$ cat config.mk
export PLATFORM = ihp-sg13g2
export DESIGN_NAME = ps2_key_event_ctrl
export DESIGN_NICKNAME = d
export VERILOG_FILES = /design/src/rtl/ps2_key_event_ctrl_pkg.sv /design/src/rtl/ps2_key_event_ctrl_fifo.sv /design/src/rtl/ps2_key_event_ctrl.sv
export SDC_FILE = /design/constraint.sdc
export NUM_CORES = 1
export LEC_CHECK = 0
export BUFFER_PORTS_ARGS = -buffer_cell sg13g2_buf_2
export CAP_MARGIN = 20
export CORE_AREA = 25 25 149 103
export CTS_BUF_LIST = sg13g2_buf_4
export CTS_CLUSTER_DIAMETER = 100
export DETAILED_ROUTE_END_ITERATION = 8
export DIE_AREA = 0 0 174 128
export GPL_TIMING_DRIVEN = 0
export PLACE_DENSITY_LB_ADDON = 0.15
export SETUP_SLACK_MARGIN = 0.2
export SYNTH_ARGS = -nofsm -noshare
export SYNTH_HDL_FRONTEND = slang
export SYNTH_HIERARCHICAL = 1
export SYNTH_SLANG_ARGS = --single-unit
$ cat constraint.sdc
create_clock -name i_clk -period 2 [get_ports i_clk]
set_input_delay 0.3 -clock i_clk [delete_from_list [all_inputs] [get_ports i_clk]]
set_output_delay 0.3 -clock i_clk [all_outputs]
set_load 0.05 [all_outputs]
$ cat src/rtl/ps2_key_event_ctrl_pkg.sv
// Shared PS/2 keyboard definitions: scan codes, key indices, prefix FSM states and the key lookup.
// Game logic imports this package to decode ev_key.
package ps2_key_event_ctrl_pkg;

  localparam logic [7:0] CODE_SPACE = 8'h29;
  localparam logic [7:0] CODE_ENTER = 8'h5A;
  localparam logic [7:0] CODE_ESC   = 8'h76;
  localparam logic [7:0] CODE_UP    = 8'h75;
  localparam logic [7:0] CODE_DOWN  = 8'h72;
  localparam logic [7:0] CODE_LEFT  = 8'h6B;
  localparam logic [7:0] CODE_RIGHT = 8'h74;
  localparam logic [7:0] CODE_EXT   = 8'hE0;
  localparam logic [7:0] CODE_BRK   = 8'hF0;

  localparam int unsigned KEY_COUNT = 7;

  localparam logic [2:0] KEY_SPACE = 3'd0;
  localparam logic [2:0] KEY_ENTER = 3'd1;
  localparam logic [2:0] KEY_ESC   = 3'd2;
  localparam logic [2:0] KEY_UP    = 3'd3;
  localparam logic [2:0] KEY_DOWN  = 3'd4;
  localparam logic [2:0] KEY_LEFT  = 3'd5;
  localparam logic [2:0] KEY_RIGHT = 3'd6;

  typedef enum logic [1:0] {StIdle, StExt, StBrk, StExtBrk} prefix_state_e;

  typedef struct packed {
    logic [2:0] key;
    logic       make;
  } key_event_t;

  typedef struct packed {
    logic       hit;
    logic [2:0] idx;
  } key_hit_t;

  // Extended keys only match with the E0 prefix, base keys only without it.
  function automatic key_hit_t lookup_key(input logic [7:0] code, input logic ext);
    key_hit_t res;
    res.hit = 1'b0;
    res.idx = KEY_SPACE;
    if (!ext) begin
      case (code)
        CODE_SPACE: begin res.hit = 1'b1; res.idx = KEY_SPACE; end
        CODE_ENTER: begin res.hit = 1'b1; res.idx = KEY_ENTER; end
        CODE_ESC:   begin res.hit = 1'b1; res.idx = KEY_ESC;   end
        default:    res.hit = 1'b0;
      endcase
    end else begin
      case (code)
        CODE_UP:    begin res.hit = 1'b1; res.idx = KEY_UP;    end
        CODE_DOWN:  begin res.hit = 1'b1; res.idx = KEY_DOWN;  end
        CODE_LEFT:  begin res.hit = 1'b1; res.idx = KEY_LEFT;  end
        CODE_RIGHT: begin res.hit = 1'b1; res.idx = KEY_RIGHT; end
        default:    res.hit = 1'b0;
      endcase
    end
    return res;
  endfunction

endpackage

$ cat src/rtl/ps2_key_event_ctrl_fifo.sv
// Key event queue: FIFO_DEPTH entries of {key, make}, valid/ready pop, drop-on-full with sticky
// overflow. Simultaneous push and pop is always accepted, even when full.
module ps2_key_event_ctrl_fifo
  import ps2_key_event_ctrl_pkg::*;
#(
  parameter int unsigned FIFO_DEPTH = 4
) (
  input  logic       i_clk,
  input  logic       i_reset,
  input  logic       i_push,
  input  key_event_t i_data,
  input  logic       i_ready,
  output logic       o_valid,
  output key_event_t o_data,
  output logic       o_overflow
);

  localparam int unsigned AW = (FIFO_DEPTH > 1) ? $clog2(FIFO_DEPTH) : 1;
  localparam int unsigned CW = AW + 1;
  localparam logic [AW-1:0] PtrOne  = 1;
  localparam logic [CW-1:0] CntOne  = 1;
  localparam logic [CW-1:0] CntFull = CW'(FIFO_DEPTH);

  key_event_t    r_mem [FIFO_DEPTH];
  logic [AW-1:0] r_wr_ptr;
  logic [AW-1:0] r_rd_ptr;
  logic [CW-1:0] r_count;
  logic          r_overflow;

  logic w_full;
  logic w_pop;
  logic w_push_ok;

  assign o_valid    = (r_count != '0);
  assign o_data     = r_mem[r_rd_ptr];
  assign o_overflow = r_overflow;
  assign w_full     = (r_count == CntFull);
  assign w_pop      = o_valid & i_ready;
  // When full, the slot being popped is the one written, so push-with-pop is still safe.
  assign w_push_ok  = i_push & (~w_full | w_pop);

  // Storage write; contents are don't-care while the entry is not counted.
  always_ff @(posedge i_clk) begin
    if (w_push_ok) r_mem[r_wr_ptr] <= i_data;
  end

  // Pointers, occupancy and sticky overflow.
  always_ff @(posedge i_clk) begin
    if (i_reset) begin
      r_wr_ptr   <= '0;
      r_rd_ptr   <= '0;
      r_count    <= '0;
      r_overflow <= 1'b0;
    end else begin
      if (w_push_ok) r_wr_ptr <= r_wr_ptr + PtrOne;
      if (w_pop)     r_rd_ptr <= r_rd_ptr + PtrOne;
      case ({w_push_ok, w_pop})
        2'b10:   r_count <= r_count + CntOne;
        2'b01:   r_count <= r_count - CntOne;
        default: r_count <= r_count;
      endcase
      if (i_push && !w_push_ok) r_overflow <= 1'b1;
    end
  end

endmodule

$ cat src/rtl/ps2_key_event_ctrl.sv
// PS/2 keyboard sequencer: detects new bytes, acks the core (with re-ack on timeout), decodes the
// E0/F0 prefix stream into held-key levels and queues press/release events for game logic.
module ps2_key_event_ctrl
  import ps2_key_event_ctrl_pkg::*;
#(
  parameter int unsigned FIFO_DEPTH  = 4,
  parameter int unsigned ACK_TIMEOUT = 1023
) (
  input  logic                 i_clk,
  input  logic                 i_reset,
  input  logic                 i_scan_ready,
  input  logic [7:0]           i_scan_code,
  output logic                 o_read,
  output logic [KEY_COUNT-1:0] o_key_held,
  output logic                 o_ev_valid,
  output logic [2:0]           o_ev_key,
  output logic                 o_ev_make,
  input  logic                 i_ev_ready,
  output logic                 o_overflow,
  output logic                 o_protocol_err
);

  localparam logic [9:0] AckLast = 10'(ACK_TIMEOUT - 1);
  localparam logic [9:0] AckOne  = 10'd1;

  logic                 r_scan_ready_q;
  logic                 r_read;
  logic                 r_wait;
  logic [9:0]           r_ack_cnt;
  prefix_state_e        r_state;
  logic [KEY_COUNT-1:0] r_key_held;
  logic                 r_protocol_err;

  logic                 w_accept;
  logic                 w_timeout;
  logic                 w_illegal;
  logic                 w_decode;
  logic                 w_is_make;
  logic                 w_is_ext;
  key_hit_t             w_hit;
  prefix_state_e        w_next_state;
  logic [KEY_COUNT-1:0] w_key_held_d;
  logic                 w_push;
  key_event_t           w_push_data;
  key_event_t           w_head;

  assign w_accept  = i_scan_ready & ~r_scan_ready_q;
  // Core still shows the same byte ACK_TIMEOUT cycles after our ack: it missed it, ack again.
  assign w_timeout = r_wait & i_scan_ready & ~w_accept & (r_ack_cnt == AckLast);

  // Edge detect, read ack and ack-timeout counter.
  always_ff @(posedge i_clk) begin
    if (i_reset) begin
      r_scan_ready_q <= 1'b0;
      r_read         <= 1'b0;
      r_wait         <= 1'b0;
      r_ack_cnt      <= '0;
    end else begin
      r_scan_ready_q <= i_scan_ready;
      r_read         <= w_accept | w_timeout;
      if (w_accept) begin
        r_wait    <= 1'b1;
        r_ack_cnt <= '0;
      end else if (!i_scan_ready) begin
        r_wait    <= 1'b0;
        r_ack_cnt <= '0;
      end else if (r_wait) begin
        if (w_timeout)                r_ack_cnt <= '0;
        else if (r_ack_cnt != 10'h3FF) r_ack_cnt <= r_ack_cnt + AckOne;
      end
    end
  end

  // Prefix decode of the accepted byte and resulting key_held / event push.
  always_comb begin
    w_illegal    = 1'b0;
    w_decode     = 1'b0;
    w_is_make    = 1'b1;
    w_is_ext     = 1'b0;
    w_next_state = StIdle;
    if (i_scan_code == CODE_EXT && r_state != StIdle) w_illegal = 1'b1;
    if (i_scan_code == CODE_BRK && (r_state == StBrk || r_state == StExtBrk)) w_illegal = 1'b1;
    // An illegal prefix abandons the sequence; the next byte is decoded from IDLE.
    if (!w_illegal) begin
      unique case (r_state)
        StIdle: begin
          if (i_scan_code == CODE_EXT)      w_next_state = StExt;
          else if (i_scan_code == CODE_BRK) w_next_state = StBrk;
          else w_decode = 1'b1;
        end
        StExt: begin
          if (i_scan_code == CODE_BRK) w_next_state = StExtBrk;
          else begin
            w_decode = 1'b1;
            w_is_ext = 1'b1;
          end
        end
        StBrk: begin
          w_decode  = 1'b1;
          w_is_make = 1'b0;
        end
        StExtBrk: begin
          w_decode  = 1'b1;
          w_is_make = 1'b0;
          w_is_ext  = 1'b1;
        end
        default: w_next_state = StIdle;
      endcase
    end
    w_hit        = lookup_key(i_scan_code, w_is_ext);
    w_key_held_d = r_key_held;
    w_push       = 1'b0;
    w_push_data  = '{key: w_hit.idx, make: w_is_make};
    if (w_accept && w_decode && w_hit.hit) begin
      if (w_is_make && !r_key_held[w_hit.idx]) begin
        w_key_held_d[w_hit.idx] = 1'b1;
        w_push                  = 1'b1;
      end else if (!w_is_make && r_key_held[w_hit.idx]) begin
        w_key_held_d[w_hit.idx] = 1'b0;
        w_push                  = 1'b1;
      end
    end
  end

  // Prefix FSM state, held-key levels and sticky protocol error.
  always_ff @(posedge i_clk) begin
    if (i_reset) begin
      r_state        <= StIdle;
      r_key_held     <= '0;
      r_protocol_err <= 1'b0;
    end else begin
      if (w_accept) begin
        r_state    <= w_next_state;
        r_key_held <= w_key_held_d;
      end
      if ((w_accept && w_illegal) || w_timeout) r_protocol_err <= 1'b1;
    end
  end

  ps2_key_event_ctrl_fifo #(
    .FIFO_DEPTH(FIFO_DEPTH)
  ) u_fifo (
    .i_clk     (i_clk),
    .i_reset   (i_reset),
    .i_push    (w_push),
    .i_data    (w_push_data),
    .i_ready   (i_ev_ready),
    .o_valid   (o_ev_valid),
    .o_data    (w_head),
    .o_overflow(o_overflow)
  );

  assign o_read         = r_read;
  assign o_key_held     = r_key_held;
  assign o_ev_key       = w_head.key;
  assign o_ev_make      = w_head.make;
  assign o_protocol_err = r_protocol_err;

endmodule

Yosys cells after proc, flatten, opt, wreduce, memory -nomap -nowiden
Memory sizes are Yosys's and may differ from the RTL's. A register that Yosys moved wholly into a read port is not among the register bits.
Cells that the tools add are included.
{"block": "word_totals", "regBits": 31, "latchBits": 0, "mem_bits_rw": 16, "mem_bits_ro": 0, "out_inout_bits": 15, "wordCells": 116, "memories": 1}
{"memory": "u_fifo.r_mem", "depth": 4, "word_bits": 4, "read_ports": 1, "rd_ports_with_merged_regs": 1, "write_ports": 1, "line_no": "ps2_key_event_ctrl_fifo.sv:24", "source": "key_event_t r_mem [FIFO_DEPTH];"}
{"block": "classes", "add_sub_neg": 5, "multipliers": 0, "div_mod_pow": 0, "n_lt_le_gt_ge": 2, "eq_ne": 18, "shifts": 0, "muxes": 38, "bitwise": 15, "reduce_logical": 26}
{"cell": "$eq 8x7->1 const B", "count": 6}
{"cell": "$mux 10", "count": 2}
{"cell": "$mux 1", "count": 19}
{"cell": "$eq 8x8->1 const B", "count": 2}
{"cell": "$mux 7", "count": 2}
{"cell": "$mux 2", "count": 6}
{"cell": "$pmux 3 s4", "count": 1}
{"cell": "$add 10x1->10 const B", "count": 1}
{"cell": "$eq 10x10->1 const B", "count": 1}
{"cell": "$ne 10x10->1 const B", "count": 1}
{"cell": "$logic_and 1x1->1", "count": 9}
{"cell": "$eq 8x6->1 const B", "count": 1}
{"cell": "$pmux 2 s2", "count": 2}
{"cell": "$reduce_bool 2->1", "count": 4}
{"cell": "$and 7x7->7", "count": 1}
{"cell": "$not 7->7", "count": 1}
{"cell": "$or 7x7->7", "count": 1}
{"cell": "$and 1x1->1", "count": 6}
{"cell": "$eq 2x2->1 const B", "count": 3}
{"cell": "$pmux 3 s2", "count": 1}
{"cell": "$reduce_or 3->1", "count": 2}
{"cell": "$add 2x1->2 const B", "count": 2}
{"cell": "$eq 2x1->1 const B", "count": 2}
{"cell": "$lt 3x4->1 const B", "count": 1}
{"cell": "other kinds (20)", "count": 27}

Logic depth before layout (Yosys ltp)
{"block": "logic_depth", "depth_word": 15, "mapped_depth": 15}

Modules after synthesis
The synthesis kept the hierarchy.
{"module": "ps2_key_event_ctrl", "instances": 1, "cells_each": 182, "area_per_inst_um2": 2676.1, "seq_area_each_um2": 1126.7}
{"module": "ps2_key_event_ctrl_fifo", "instances": 1, "cells_each": 98, "area_per_inst_um2": 2204.5, "seq_area_each_um2": 1273.7}

Least setup slack after synthesis
Ideal clock, no wire load.
{"block": "synth_timing", "path_kind": "input to register", "from": "input i_scan_code[3]", "to": "memory u_fifo/r_mem[1][0] (netlist name)", "setup_ps": 123, "arrival_time_ps": 1927, "path_slack_ps": -50, "path_stages": 12, "path_buffers": 1, "path_cell_list": "nand2b_2 or3_1 a21o_1 a221oi_1 a22oi_1 xnor2_1 nor2_1 nand2_1 a21oi_1 and2_1 buf_1 mux2_1"}
{"block": "synth_between", "elab_chain_cells": 15, "word_cells_on_any_way": 41, "cone_classes": "eq/ne (9); mux (21); bitwise (1); reduce/logical (10)"}
{"item": "from (decl)", "line_no": "ps2_key_event_ctrl.sv:12", "source": "input logic [7:0] i_scan_code,"}
{"item": "$eq 8x8->1", "line_no": "ps2_key_event_ctrl.sv:81, ps2_key_event_ctrl.sv:87"}
{"item": "$logic_and 1x1->1", "line_no": "ps2_key_event_ctrl.sv:81", "source": "if (i_scan_code == CODE_EXT && r_state != StIdle) w_illegal = 1'b1;"}
{"item": "$mux 1", "line_no": "ps2_key_event_ctrl.sv:81"}
{"item": "$mux 1", "line_no": "ps2_key_event_ctrl.sv:82", "source": "if (i_scan_code == CODE_BRK && (r_state == StBrk || r_state == StExtBrk)) w_illegal = 1'b1;"}
{"item": "$mux 1", "line_no": "ps2_key_event_ctrl.sv:84", "source": "if (!w_illegal) begin"}
{"item": "$mux 4", "line_no": "ps2_key_event_ctrl_pkg.sv:42", "source": "if (!ext) begin"}
{"item": "$bmux 1 s3", "line_no": "ps2_key_event_ctrl.sv:115, ps2_key_event_ctrl.sv:118"}
{"item": "$mux 1 (not written as such)", "line_no": "ps2_key_event_ctrl.sv:115, ps2_key_event_ctrl.sv:118"}
{"item": "$logic_and 1x1->1 or $logic_not 1->1 (tied branches)", "line_no": "ps2_key_event_ctrl.sv:118, ps2_key_event_ctrl.sv:115"}
{"item": "$mux 1 or $logic_and 1x1->1 (tied branches)", "line_no": "ps2_key_event_ctrl.sv:118, ps2_key_event_ctrl.sv:115"}
{"item": "$mux 1", "line_no": "ps2_key_event_ctrl.sv:115", "source": "if (w_is_make && !r_key_held[w_hit.idx]) begin"}
{"item": "$mux 1 (*)", "line_no": "ps2_key_event_ctrl.sv:114", "source": "if (w_accept && w_decode && w_hit.hit) begin"}
{"item": "named net w_push", "line_no": "ps2_key_event_ctrl.sv:43", "source": "logic w_push;"}
{"item": "$and 1x1->1 (*)", "line_no": "ps2_key_event_ctrl_fifo.sv:40", "source": "assign w_push_ok = i_push & (~w_full | w_pop);"}
{"item": "$mux 1 (*)", "line_no": "ps2_key_event_ctrl_fifo.sv:44", "source": "if (w_push_ok) r_mem[r_wr_ptr] <= i_data;"}
{"item": "$mux 1 (not written as such) (*)", "line_no": "ps2_key_event_ctrl_fifo.sv:44"}
{"item": "to (decl)", "line_no": "ps2_key_event_ctrl_fifo.sv:24"}
The timed path passes the listed nets; every way through them passes the cells marked *. The select of a mux whose other input is x is not followed.

Worst setup path after layout
{"block": "layout_timing", "from": "input i_scan_code[0]", "to": "memory u_fifo/r_mem[3][1] (netlist name)"}
The elaborated chain is that of the path after synthesis.

==> key figures <==
Global route
  – Vias in the first global route: ~2400
  – All-Layer GR Usage: 5.37%
  – Metal2 GRT Util: 11.8%
  – Initial antenna violation count: 0
  – Grt peak-use layer: Metal2
  – Metal3 Use GR: 9.76%
  – Metal4 Usage GRT: 0.144%
  – First-pass GRT wire length: 13800 um
  – Total gr overflow: 0
  – Largest net degree at the start of global routing: 9

Layout
  – Layout cell share with drive strength beyond 1: 16.2%
  – Total Nets Final: 414
  – Commonest non-fill, non-tap cell in the layout: tiehi
  – Area Growth Syn to Fin: 24.1%
  – Commonest non-fill, non-tap cells in the layout: tiehi (49), dfrbpq_1 (48), buf_1 (37)
  – Diode count: 0

Timing
  – Worst hold slack: roughly 0.25 ns
  – Crit path time final: 1.90 ns
  – Skew final: 0.00926 ns
  – Slew Limit Fails: 0
  – RSZ-0062 raised after global routing: yes
  – Relative slew slack: roughly 90%
  – Final setup viols: 0
  – Period utilisation layout: between 90% and 100%
  – Final Hold Fails: 0
  – Max-fanout violation count: 0
  – FMAX: 0.527 GHz
  – Final Worst Setup Slack: ~0.10 ns
  – Worst slew pin tran: 0.260 ns

Power and ir drop
  – Power per Cell Area: 301 mW/mm^2
  – Static leakage: 0.231 uW
  – Worst VDD drop: between 0.003 and 0.004 V

Worst setup path
  – Crit-path max FO: 8
  – Crit. End Element: flip-flop
  – WP data required: between 2 and 2.5 ns
  – Worst path arrival time: 2.02 ns
  – Worst setup SP type: primary input
  – Critical path class: primary input to flip-flop

Route
  – Final wirelength: 8550 um
  – Iter 0 DRT Violations: 74
  – DR DRC count: 0
  – Wire per inst: about 21 um
  – Vias per cell: 5.47
  – Drt first pass iters: 4
  – Vias: 2225
  – Post-route ant nets: 0

Place
  – Setup WS pre-CTS: -0.452 ns
  – Gpl congestion: 0.486
  – Detailed placement HPWL: 6400 um
  – Number of buffers added on ports: 26

Synthesis
  – Mapped Cells: 280
  – FF+latch count, synth: 49
  – Top_reg_cell synth: dfrbpq_1
  – Syn. warnings: 4
  – Seq/Total Area, Yosys: 49.2%
  – Syn Area/Cell: between 15 and 20 um^2
  – Netlist cell types: 34
  – Cell Area, Synth: 0.00488 mm^2

Floorplan
  – Die height: 128 um
  – Die Area: between 0.02 and 0.025 mm^2
  – Cell row count: 20
  – Core box area: 0.00933 mm^2
  – Tap cell count: 0
  – Starting density of the core: 52.3%
  – I/O pin count: 27
  – Die Width: around 170 um

Clocking
  – H-tree depth: 3
  – Clock Path Buffers: 2
  – Clk sinks: just under 50
  – Worst-Skew Late Latency: about 0.24 ns
  – CTS Hold Bufs: 0
  – Clock root cell: buf_4
  – Reg clk slew, reported paths: around 0.05 ns
  – Num CTS Buffers: 9
  – CTS tree: built

Run
  – Max cap viols: 0

Worst hold path
  – Worst min path class: primary input to flip-flop

Run status
  – Status: finished clean
==> cells in the mapped netlist, types with 4 or more instances <==
cell	instances	area share, %
xor2_1	8	2.4
or3_1	6	1.6
mux2_1	17	6.3
nand2b_1	10	1.9
nor2_1	29	4.3
dfrbpq_1	49	49
nand3_1	18	3.3
xnor2_1	5	1.5
inv_1	16	1.8
a22oi_1	6	1.3
nor3_1	8	1.5
nand2_1	14	2.1
and2_1	9	1.7
nor2b_1	9	1.7
buf_1	6	0.89
a21oi_1	20	3.7
a21o_1	5	1.3
mux4_1	4	3.1
nor2b_2	4	1.0
o21ai_1	8	1.5
==> layer usage <==
metal   share of wire [%]  routed length (um)
Metal2                 49                4220
Metal3                 49                4160
Metal4                2.0                 168
Metal5                  0                   0
==> kinds of logic (layout without fill, tap and decap cells) <==
logic type      count (synthesis)  in the layout  synth area share (%)
compound gates                 43             43                  9.03
xor+xnor                       13             13                  3.87
buf+inv                        24            104                  3.64
flops                          49             49                  49.2
mux                            22             22                  9.85
other cells                     2             49                 0.297
simple gates                  127            127                  24.1
==> through the flow <==
step	power, uW	utilization [%]	cell area, um^2	TNS [ns]	std cells
after floorplan	1410	-	5230	0	327
after global placement	1440	58.7	5470	-5.69	353
after detailed placement	1440	59.3	5530	-7.62	361
after CTS	1840	64.0	5970	0	400
after global routing	1880	64.9	6050	-0.284	407
final	1820	64.9	6050	0	407
==> report_power, final <==
group          switching (uW)  internal (uW)
registers                4.73           1330
clock network             220            176
logic                    56.7           34.0
total                     281           1540
==> registers in the layout (all words and copies together) (netlist names), named ones only <==
register / cells
u_fifo/r_mem: 16
r_ack_cnt: 10
o_key_held: 7
u_fifo/r_count: 3
r_state: 2
u_fifo/r_rd_ptr: 2
u_fifo/r_wr_ptr: 2
o_protocol_err: 1
o_read: 1
r_scan_ready_q: 1
r_wait: 1
u_fifo/o_overflow: 1
==> what timing repair did <==
action	4_1_cts	5_1_grt
endpoints found under the setup margin	22	24
pin swaps	9	6
setup buffers	23	7
resized for setup	13	7
==> layout make-up <==
cell class              count  area, um^2
fillers                   483        3270
flip-flops and latches     49        2400
multi-input cells         205        2340
repair buffers             64         577
tie cells                  49         356
clock buffers               9         131
plain buffers               8         123
inverters                  16        92.5
clock inverters             7        38.1
==> worst max-delay path, stage by stage <==
cell and delay, ns:
buf_2 0.07, buf_8 0.08, buf_2 0.12, nor2b_1 0.05
mux2_2 0.16, and2_1 0.11, a221oi_1 0.18, a22oi_1 0.14
xnor2_1 0.13, nor2_2 0.10, buf_1 0.10, nand2_2 0.05
a21oi_2 0.08, and2_1 0.12, buf_8 0.08, mux2_1 0.15
==> final timing paths <==
| kind | from | end | slack (ns) | cells past startpoint |
|---|---|---|---|---|
| setup / recovery | i_scan_code[0] | u_fifo/r_mem[3][1] | 0.10 | 16 |
| hold / removal | i_reset | r_scan_ready_q | 0.25 | 2 |
| setup reg to reg | r_state[0] | u_fifo/r_mem[3][1] | 0.11 | 16 |
| hold reg to reg | u_fifo/o_overflow | u_fifo/o_overflow | 0.30 | 2 |
Power figures use the tool's default switching activity.
